===== config.mk =====
export PLATFORM = asap7
export DESIGN_NAME = mem_arbiter
export DESIGN_NICKNAME = d
export VERILOG_FILES = /design/src/rtl/mem_arbiter.sv
export SDC_FILE = /design/constraint.sdc
export NUM_CORES = 1
export LEC_CHECK = 0
export ABC_CLOCK_PERIOD_IN_PS = 1160
export BUFFER_PORTS_ARGS = -buffer_cell BUFx2_ASAP7_75t_R
export CORE_UTILIZATION = 53
export CORNER = WC
export DETAILED_ROUTE_END_ITERATION = 16
export PLACE_DENSITY = 0.82
export SYNTH_ARGS = -nofsm -noshare
export SYNTH_HDL_FRONTEND = slang
export SYNTH_SLANG_ARGS = --single-unit

===== constraint.sdc =====
# times in ps, capacitances in fF
create_clock -name CLK -period 1160 [get_ports CLK]
set_clock_uncertainty 10 [all_clocks]
set_input_delay 290 -clock CLK [delete_from_list [all_inputs] [get_ports CLK]]
set_output_delay 290 -clock CLK [all_outputs]
set_load 0.5 [all_outputs]

===== src/rtl/mem_arbiter.sv =====
// mem_arbiter: shares one RAM port between the instruction-fetch and the
// data-access requesters. Data wins by default; a starvation counter forces
// a fetch grant after STARVE_MAX consecutive data grants while a fetch waits.
// A watchdog aborts a grant that never sees ramready.
//
// Ports
//   CLK, RST                      clock, async active-high reset
//   iREN, iaddr                   fetch request (level) and address
//   dREN, dWEN, daddr, dstore     data request (level), address, write data
//   ihit, iload                   fetch completion pulse, fetch data
//   dhit, dload                   data completion pulse, read data
//   ramREN, ramWEN, ramaddr,
//   ramstore, ramload, ramready   shared RAM port
//   timeout                       one-cycle pulse after an aborted grant
module mem_arbiter #(
  parameter int STARVE_MAX = 4,
  parameter int TIMEOUT    = 255
) (
  input  logic        CLK,
  input  logic        RST,
  input  logic        iREN,
  input  logic [31:0] iaddr,
  input  logic        dREN,
  input  logic        dWEN,
  input  logic [31:0] daddr,
  input  logic [31:0] dstore,
  output logic        ihit,
  output logic [31:0] iload,
  output logic        dhit,
  output logic [31:0] dload,
  output logic        ramREN,
  output logic        ramWEN,
  output logic [31:0] ramaddr,
  output logic [31:0] ramstore,
  input  logic [31:0] ramload,
  input  logic        ramready,
  output logic        timeout
);

  localparam logic [3:0] STARVE_LIM = 4'(STARVE_MAX);
  localparam logic [9:0] WD_LIM     = 10'(TIMEOUT - 1);

  typedef enum logic [2:0] {IDLE, IGNT, DGNT, IDONE, DDONE} state_t;

  state_t      state_q, state_d;
  logic [31:0] addr_q, addr_d;
  logic [31:0] store_q, store_d;
  logic        wr_q, wr_d;
  logic [31:0] iload_q, iload_d;
  logic [31:0] dload_q, dload_d;
  logic [3:0]  starve_q, starve_d;
  logic [9:0]  wd_q, wd_d;
  logic        timeout_q, timeout_d;

  always_comb begin
    state_d   = state_q;
    addr_d    = addr_q;
    store_d   = store_q;
    wr_d      = wr_q;
    iload_d   = iload_q;
    dload_d   = dload_q;
    starve_d  = starve_q;
    wd_d      = wd_q;
    timeout_d = 1'b0;
    case (state_q)
      IDLE: begin
        // Starvation override first, then data priority, then plain fetch.
        if (iREN && (starve_q == STARVE_LIM || !(dREN || dWEN))) begin
          state_d  = IGNT;
          addr_d   = iaddr;
          store_d  = '0;
          wr_d     = 1'b0;
          starve_d = '0;
          wd_d     = '0;
        end else if (dREN || dWEN) begin
          state_d  = DGNT;
          addr_d   = daddr;
          store_d  = dstore;
          wr_d     = dWEN;  // read+write together is a write
          wd_d     = '0;
          if (!iREN)                    starve_d = '0;
          else if (starve_q < STARVE_LIM) starve_d = starve_q + 4'd1;
        end
      end
      IGNT, DGNT: begin
        // ramready beats a watchdog expiry in the same cycle.
        if (ramready) begin
          if (state_q == IGNT) begin
            iload_d = ramload;
            state_d = IDONE;
          end else begin
            if (!wr_q) dload_d = ramload;
            state_d = DDONE;
          end
        end else if (wd_q == WD_LIM) begin
          state_d   = IDLE;
          timeout_d = 1'b1;
        end else begin
          wd_d = wd_q + 10'd1;
        end
      end
      IDONE, DDONE: state_d = IDLE;
      default:      state_d = IDLE;
    endcase
  end

  always_ff @(posedge CLK or posedge RST) begin
    if (RST) begin
      state_q   <= IDLE;
      addr_q    <= '0;
      store_q   <= '0;
      wr_q      <= 1'b0;
      iload_q   <= '0;
      dload_q   <= '0;
      starve_q  <= '0;
      wd_q      <= '0;
      timeout_q <= 1'b0;
    end else begin
      state_q   <= state_d;
      addr_q    <= addr_d;
      store_q   <= store_d;
      wr_q      <= wr_d;
      iload_q   <= iload_d;
      dload_q   <= dload_d;
      starve_q  <= starve_d;
      wd_q      <= wd_d;
      timeout_q <= timeout_d;
    end
  end

  // RAM side is decoded only from flops, so strobes fall as soon as the
  // state register is reset.
  assign ramREN   = (state_q == IGNT) || (state_q == DGNT && !wr_q);
  assign ramWEN   = (state_q == DGNT) && wr_q;
  assign ramaddr  = (state_q == IGNT || state_q == DGNT) ? addr_q : '0;
  assign ramstore = (state_q == DGNT) ? store_q : '0;

  assign ihit    = (state_q == IDONE);
  assign dhit    = (state_q == DDONE);
  assign iload   = iload_q;
  assign dload   = dload_q;
  assign timeout = timeout_q;

endmodule


==> results of run 1 <==
==> synth_stat cells (3+ instances only) <==
master       count  area (sq um)
DFFASRHQNx1    147          55.7
OA21x2          97          9.90
OA22x2           5         0.729
OR3x1            8         0.700
BUFx3            8         0.700
OR2x2           37          3.24
OR4x1            5         0.510
OA31x2          36          7.87
AOI22x1          3         0.437
NOR2x1          73          6.39
AO31x2           3         0.700
INVx1           86          3.76
BUFx2           47          3.43
OAI22x1         33          4.81
AND3x1          42          3.67
NAND2x1        105          9.19
AO21x1           8         0.700
AND4x1           4         0.408
AND2x2           6         0.525
==> cells by family (layout without fill, tap and decap cells) <==
logic type	Yosys count	in the layout	share of synthesized area (%)
buffers and inverters	143	394	7.08
AND/OR/NAND/NOR	283	283	21.7
AO/OA/AOI/OAI	195	195	22.9
flip-flops	147	147	48.2
XOR/XNOR	1	1	0.139
other	1	147	0.0379
==> per-layer routing <==
| layer | GRT usage [%] | wire, microns | vias up |
|---|---|---|---|
| M3 | 19.4 | 1120 | 623 |
| M2 | 24.6 | 900 | 4653 |
| M7 | 0 | 0 | - |
| M6 | 0 | 0 | 0 |
| M4 | 4.95 | 314 | 166 |
| M5 | 4.49 | 160 | 0 |
| M1 | - | - | 3158 |
==> placed cells by master (no fill, tap or decap), types with 2 or more instances in the layout <==
| master | n |
|---|---|
| INVx3 | 4 |
| OA22x2 | 5 |
| AND3x1 | 42 |
| OAI22x1 | 33 |
| OR5x1 | 2 |
| OA21x2 | 97 |
| AO21x1 | 8 |
| INVx4 | 4 |
| BUFx2 | 272 |
| INVx1 | 85 |
| BUFx10 | 19 |
| AOI21x1 | 2 |
| AOI22x1 | 3 |
| OR3x1 | 8 |
| BUFx5 | 4 |
| NAND2x1 | 105 |
| OA31x2 | 36 |
| AO31x2 | 3 |
| DFFASRHQNx1 | 147 |
| AND2x2 | 6 |
| OR2x2 | 37 |
| AO22x1 | 2 |
| BUFx3 | 2 |
| AND4x1 | 4 |
| TIEHIx1 | 147 |
| NOR2x1 | 73 |
| OAI21x1 | 2 |
| OR4x1 | 5 |
==> cell type report <==
cell class | count | area (sq um) | area share, %
clock buffer | 20 | 3.98 | 2.72
clock inverter | 10 | 1.09 | 0.748
inverter | 86 | 3.81 | 2.60
multi-input combinational | 479 | 51.6 | 35.3
sequential | 147 | 55.7 | 38.1
tap | 108 | 3.15 | 2.15
tie | 147 | 6.43 | 4.40
timing repair buffer | 278 | 20.5 | 14.0
==> state kept, by name, summed over array words and instances, names as in the netlist <==
register and count:
state_q 3, timeout 1, starve_q 4, store_q 32
iload 32, wd_q 10, wr_q 1, addr_q 32
dload 32
==> stage by stage <==
step	util (%)	instances	worst slack [ps]
final	68.3	1275	231
after CTS	68.3	1275	227
after global routing	68.3	1275	198
after floorplan	-	916	158
after detailed placement	65.9	1245	352
after global placement	65.9	1245	360
==> power by group through the flow <==
| stage | clock [W] | combinational (W) | sequential [W] |
|---|---|---|---|
| floorplan | 0 | 0.000240 | 0.000235 |
| CTS | 0.000107 | 0.000321 | 0.000240 |
| detailed placement | 0 | 0.000320 | 0.000241 |
| global route | 0.000111 | 0.000338 | 0.000243 |
| global placement | 0 | 0.000317 | 0.000241 |
| finish | 0.000106 | 0.000320 | 0.000240 |
==> path summary, 6_finish.rpt <==
kind                             startpoint           end  slack (ps)  cells past startpoint
min in group asynchronous               RST     addr_q[2]         204                      2
worst max-delay path             state_q[2]  ramstore[30]         231                      5
max in group asynchronous               RST   store_q[20]         675                      3
worst max register to register   state_q[1]   starve_q[1]         498                      5
worst min-delay path            store_q[18]   store_q[18]          76                      1
worst min register to register  store_q[18]   store_q[18]          76                      1
==> worst max-delay path, delay by kind of cell, from the launching register on <==
family	cells	cell delay [ps]
flops	1	126
buf+inv	3	196
simple gates	2	176
==> flow_summary.ini, run 1 <==
[global_route]
grt_usage_pct = 10.7
grt_pass1_wl_microns = 3940
grt_pass1_vias = 8021
overflow = 0
grt_max_degree = 82

[logic_synthesis]
syn_avg_cell_area_sq_um = 0.150
synth_area_sq_um = 116
yosys_warnings = 1
syn_inst = 770
synth-seq-area-share_pct = 48.2
synth.ff_latch_count = 147
ys_async_sr_fraction_pct = 100
synthFlopType = DFFASRHQNx1
yosysUniqueCellTypes = 31

[route]
routedWlPerCell_microns = 1.96
final_antenna_net_count = 0
drc_errors = 0
via_per_inst = 6.75
vias = 8600
totalWireLength_microns = 2500
firstDrtPassIters = 4
drtIter0Drc = 195

[sta]
min_period_over_period_pct = 80.1
hold_slack_ps = 75.5
hold_viol = 0
finalSetupTns_ps = 0
worst_pin_slew_ps = 275
setup_viol = 0
fmax_mhz = 1080
maxSlewViolCount = 0
maxSlewHeadroom_pct = 14.0
rsz0062_at_grt = false
fin_crit_ps = 929

[placement]
portBuffers = 266
gp_congestion = 0.573
placed_area_sq_um = 141
dp_hpwl_microns = 1790

[finish]
drive_above_1_share_pct = 42.4
synthToLayoutAreaGrowth_pct = 26.6
fin_area_sq_um = 146
n_fill_cell = 1117
nets = 1290
diodes = 0

[critical_path]
crit_path_max_incr_delay_ps = 142
cp-end-kind = primary output
crit_arrival_ps = 629
worstSetupPathType = flop to primary output
crit_chain = INVx1 > OR3x1 > BUFx3 > NOR2x1 > BUFx2
slowest_stage = OR3x1
worstPathMaxFanout = 19
critPathRequiredTime_ps = 860
crit_path_start_kind = flop

[pwr]
leakagePower_nw = 1370
seq_power_share_pct = 36.0
power_frac_clock_pct = 15.9
p_switching_w = 0.000243
p_comb_share_pct = 48.0
finalPower_w = 0.000665
cellPowerDensity_mw_per_mm2 = 4550
p_int_w = 0.000421
swShare_pct = 36.5
vdd_drop_max_mv = 1.81

[clocking]
clockRootBuffer = BUFx4
post_cts_resized = 0
insertion_delay_ps = 124
clk_pin_slew_ps = 24
clockBufferDepth = 2
tritoncts = done
numCtsBuffers = 17
clock_sinks = 147
ctsHoldBuffers = 0
postCtsSetupBuffers = 0
htree_levels = 4

[flow_run]
drv_cap = 0

[floorplanning]
initial_utilization_pct = 54.0
fp-row-count = 54
core_sq_um = 214
io_pins = 267
die_w_microns = 16.8
dieArea_sq_um = 281
die_h_microns = 16.8

[worst_hold_path]
hold_path.class = flop to flop

[run_status]
run_status = complete, no violations
Power figures use the tool's default switching activity.
==> run 2: changes to the inputs <==
- ABC_CLOCK_PERIOD_IN_PS: 1160 -> 854
- CORE_UTILIZATION: 53 -> 48
- PLACE_DENSITY: 0.82 -> 0.78
- clock period: 1160 -> 854 ps (I/O delays scaled with it)
==> flow_summary.ini, run 2 (synthesis gave the netlist of run 1 again) <==
[run_status]
run_status = complete, no violations

[pwr]
p_comb_share_pct = 48.0
p_switching_w = 0.000330
power_frac_clock_pct = 15.7
cellPowerDensity_mw_per_mm2 = 6140
leakagePower_nw = 1370
swShare_pct = 36.8
vdd_drop_max_mv = 2.85
p_int_w = 0.000567
seq_power_share_pct = 36.3

[critical_path]
cp-end-kind = primary output
critPathRequiredTime_ps = 631
crit_path_start_kind = flop
worstSetupPathType = flop to primary output
worstPathMaxFanout = 29
crit_arrival_ps = 603

[floorplanning]
dieArea_sq_um = 307
initial_utilization_pct = 48.6
die_w_microns = 17.5
core_sq_um = 238
die_h_microns = 17.5
io_pins = 267
fp-row-count = 57

[clocking]
clk_pin_slew_ps = 23
post_cts_resized = 0
tritoncts = done
clock_sinks = 147
postCtsSetupBuffers = 0
numCtsBuffers = 17
clockBufferDepth = 2
ctsHoldBuffers = 0
htree_levels = 4
insertion_delay_ps = 122
clockRootBuffer = BUFx4

[sta]
maxSlewHeadroom_pct = 13.7
finalSetupTns_ps = 0
fin_ws_ps = 27.2
fin_crit_ps = 827
min_period_over_period_pct = 96.8
rsz0062_at_grt = false
hold_viol = 0
maxSlewViolCount = 0
fmax_mhz = 1210
worst_pin_slew_ps = 276
setup_viol = 0

[finish]
synthToLayoutAreaGrowth_pct = 26.7
n_fill_cell = 1216
layout_commonest_cell = BUFx2
drive_above_1_share_pct = 42.6
nets = 1293
diodes = 0
fin_area_sq_um = 146
final_cell_mix = BUFx2 (274), DFFASRHQNx1 (147), TIEHIx1 (147)

[placement]
portBuffers = 266
dp_hpwl_microns = 1880
post-place-ws_ps = 161
placed_area_sq_um = 142
gp_congestion = 0.545

[route]
vias = 8463
final_antenna_net_count = 0
firstDrtPassIters = 4
drc_errors = 0
via_per_inst = 6.59
totalWireLength_microns = 2540
routedWlPerCell_microns = 1.98
drtIter0Drc = 150

[global_route]
grt_pass1_wl_microns = 3940
overflow = 0
grt_usage_pct = 9.91
grt_pass1_vias = 7881
grt_max_degree = 81

[flow_run]
drv_cap = 0

[worst_hold_path]
hold_path.class = flop to flop
-- run 2: changes by cell type in the layout (fill, tap and decap cells not counted), moves of 2 or more --
cell,before,now
BUFx10,19,17
BUFx2,272,274
BUFx3,2,6
BUFx5,4,2
INVx3,4,6
INVx4,4,0
INVx5,1,4
-- run 2: final cells by class --
type	instances	area (sq um)	area share [%]
tie	147	6.43	4.39
timing repair buffer	281	20.7	14.1
tap	114	3.32	2.27
clock inverter	11	0.962	0.657
multi-input combinational	479	51.6	35.3
clock buffer	20	3.82	2.61
sequential	147	55.7	38.1
inverter	86	3.83	2.62
-- run 2: metrics by stage --
step	std cells	total power, W	hold slack (ps)	util [%]
after floorplan	916	0.000644	73.3	-
final	1285	0.000898	75.7	61.6
after CTS	1285	0.000903	76.1	61.6
after detailed placement	1254	0.000761	75.8	59.6
after global placement	1254	0.000755	75.3	59.6
after global routing	1285	0.000935	78.3	61.6
-- run 2: worst paths after layout --
path	from	end	slack [ps]	depth (start not counted)
max	state_q[1]	ramaddr[16]	27	5
min	store_q[24]	store_q[24]	76	1
max reg2reg	state_q[1]	store_q[10]	289	5
min reg2reg	store_q[24]	store_q[24]	76	1
max in group asynchronous	RST	store_q[7]	508	3
min in group asynchronous	RST	addr_q[31]	120	2
-- run 2: metal layers --
layer | vias up | wire, microns | GRT usage (%)
M7 | - | 0 | 0
M6 | 0 | 0 | 0
M5 | 0 | 150 | 3.78
M4 | 152 | 327 | 4.45
M3 | 621 | 1140 | 18.0
M2 | 4525 | 927 | 23.2
M1 | 3165 | - | -
-- run 2: power groups by stage --
stage          sequential (W)  clock [W]  combinational (W)
6_report             0.000326   0.000141           0.000431
5_1_grt              0.000331   0.000148           0.000455
4_1_cts              0.000326   0.000142           0.000434
3_5_place_dp         0.000328          0           0.000433
3_3_place_gp         0.000328          0           0.000427
2_1_floorplan        0.000318          0           0.000326
-- run 2: critical path, stage by stage, from the launching register on --
cell	delay [ps]
DFFASRHQNx1	132
XOR2x2	62
NAND2x1	79
BUFx3	114
NOR2x1	39
BUFx2	38
==> run 3: changes to the inputs <==
- ABC_CLOCK_PERIOD_IN_PS: 854 -> 1015
- CORE_UTILIZATION: 48 -> 45
- PLACE_DENSITY: 0.78 -> 0.72
- clock period: 854 -> 1015 ps (I/O delays scaled with it)
==> flow_summary.ini, run 3 (synthesis gave the netlist of run 1 again) <==
[route]
drtIter0Drc = 196
wl_m2_microns = 938
route.m4.wl_microns = 331
final_antenna_net_count = 0
routedWlPerCell_microns = 1.98
via_per_inst = 6.58
vias = 8496
totalWireLength_microns = 2560
wl_m3_microns = 1130
drc_errors = 0
firstDrtPassIters = 4

[pwr]
leakagePower_nw = 1380
cellPowerDensity_mw_per_mm2 = 5180
vdd_drop_max_mv = 1.88

[clocking]
clk_pin_slew_ps = 26
clock_sinks = 147
ctsHoldBuffers = 0
htree_levels = 4
insertion_delay_ps = 123
clockRootBuffer = BUFx4
post_cts_resized = 0
postCtsSetupBuffers = 0
numCtsBuffers = 17
clockBufferDepth = 2
tritoncts = done

[floorplanning]
die_w_microns = 18.0
fp-row-count = 59
dieArea_sq_um = 325
initial_utilization_pct = 45.4
die_h_microns = 18.0
core_sq_um = 255
io_pins = 267

[critical_path]
worstSetupPathType = flop to primary output
worstPathMaxFanout = 22
critPathRequiredTime_ps = 751
crit_path_start_kind = flop
crit_arrival_ps = 638
cp-end-kind = primary output

[global_route]
grt_usage_pct = 9.48
grtUsagem3_pct = 17.1
grt_most_used_layer = M2
grt_use_m4_pct = 4.38
m2_usage_pct = 22.0
grt_pass1_wl_microns = 4050
overflow = 0
grt_max_degree = 65
grt_pass1_vias = 8091

[sta]
rsz0062_at_grt = false
setup_viol = 0
fin_crit_ps = 902
maxSlewViolCount = 0
fmax_mhz = 1110
finalSetupTns_ps = 0
hold_viol = 0
maxSlewHeadroom_pct = 17.1
worst_pin_slew_ps = 265
min_period_over_period_pct = 88.8

[flow_run]
drv_cap = 0

[finish]
nets = 1294
fin_cells = 1291
diodes = 0
n_fill_cell = 1388
final_cell_mix = BUFx2 (274), DFFASRHQNx1 (147), TIEHIx1 (147)
drive_above_1_share_pct = 42.7
synthToLayoutAreaGrowth_pct = 27.2
layout_commonest_cell = BUFx2

[worst_hold_path]
hold_path.class = flop to flop

[run_status]
run_status = complete, no violations

[placement]
gp_congestion = 0.553
portBuffers = 266
place_inst = 1259
dp_hpwl_microns = 1870
## run 3: routing by layer
layer  vias up  share of wire (%)
M7           -                  0
M6           2                  0
M5           2                6.1
M4         152                 13
M3         577                 44
M2        4595                 37
M1        3168                  -
## run 3: critical path, stage by stage, from the launching register on
cell and delay, ps:
DFFASRHQNx1 133, XOR2x2 62, NAND2x1 119, BUFx3 115, NOR2x1 35, BUFx2 36
## run 3: final cells by class
type,count,area (sq um),area share [%]
Tap cell,118,3.44,2.34
Tie cell,147,6.43,4.37
Timing Repair Buffer,282,20.8,14.1
Clock inverter,12,1.40,0.952
Clock buffer,20,3.82,2.60
Multi-Input combinational cell,479,51.6,35.1
Inverter,86,3.81,2.59
Sequential cell,147,55.7,37.9
## run 3: worst paths after layout
kind / from / endpoint / slack, ps / cells after the start
worst min register to register: store_q[18] / store_q[18] / 76 / 1
max in group asynchronous: RST / addr_q[3] / 595 / 3
min in group asynchronous: RST / addr_q[6] / 175 / 2
worst max register to register: starve_q[3] / store_q[27] / 412 / 6
worst max-delay path: state_q[1] / ramaddr[24] / 113 / 5
worst min-delay path: store_q[18] / store_q[18] / 76 / 1
## run 3: report_power, final
group          leakage [nW]  switching [W]  total [W]  internal, W
clock network          98.3      0.0000565   0.000123    0.0000664
logic                   915       0.000177   0.000364     0.000186
registers               363      0.0000473   0.000274     0.000227
## run 3: metrics by stage
stage / area (sq um) / setup WS (ps) / utilization (%) / power [W] / hold WS, ps
after floorplan: 122 / 48.9 / - / 0.000543 / 73.3
after global placement: 142 / 250 / 55.7 / 0.000639 / 75.8
after detailed placement: 142 / 244 / 55.7 / 0.000643 / 75.9
after CTS: 147 / 110 / 57.7 / 0.000766 / 75.7
after global routing: 147 / 79.6 / 57.7 / 0.000794 / 78.3
final: 147 / 113 / 57.7 / 0.000761 / 75.7
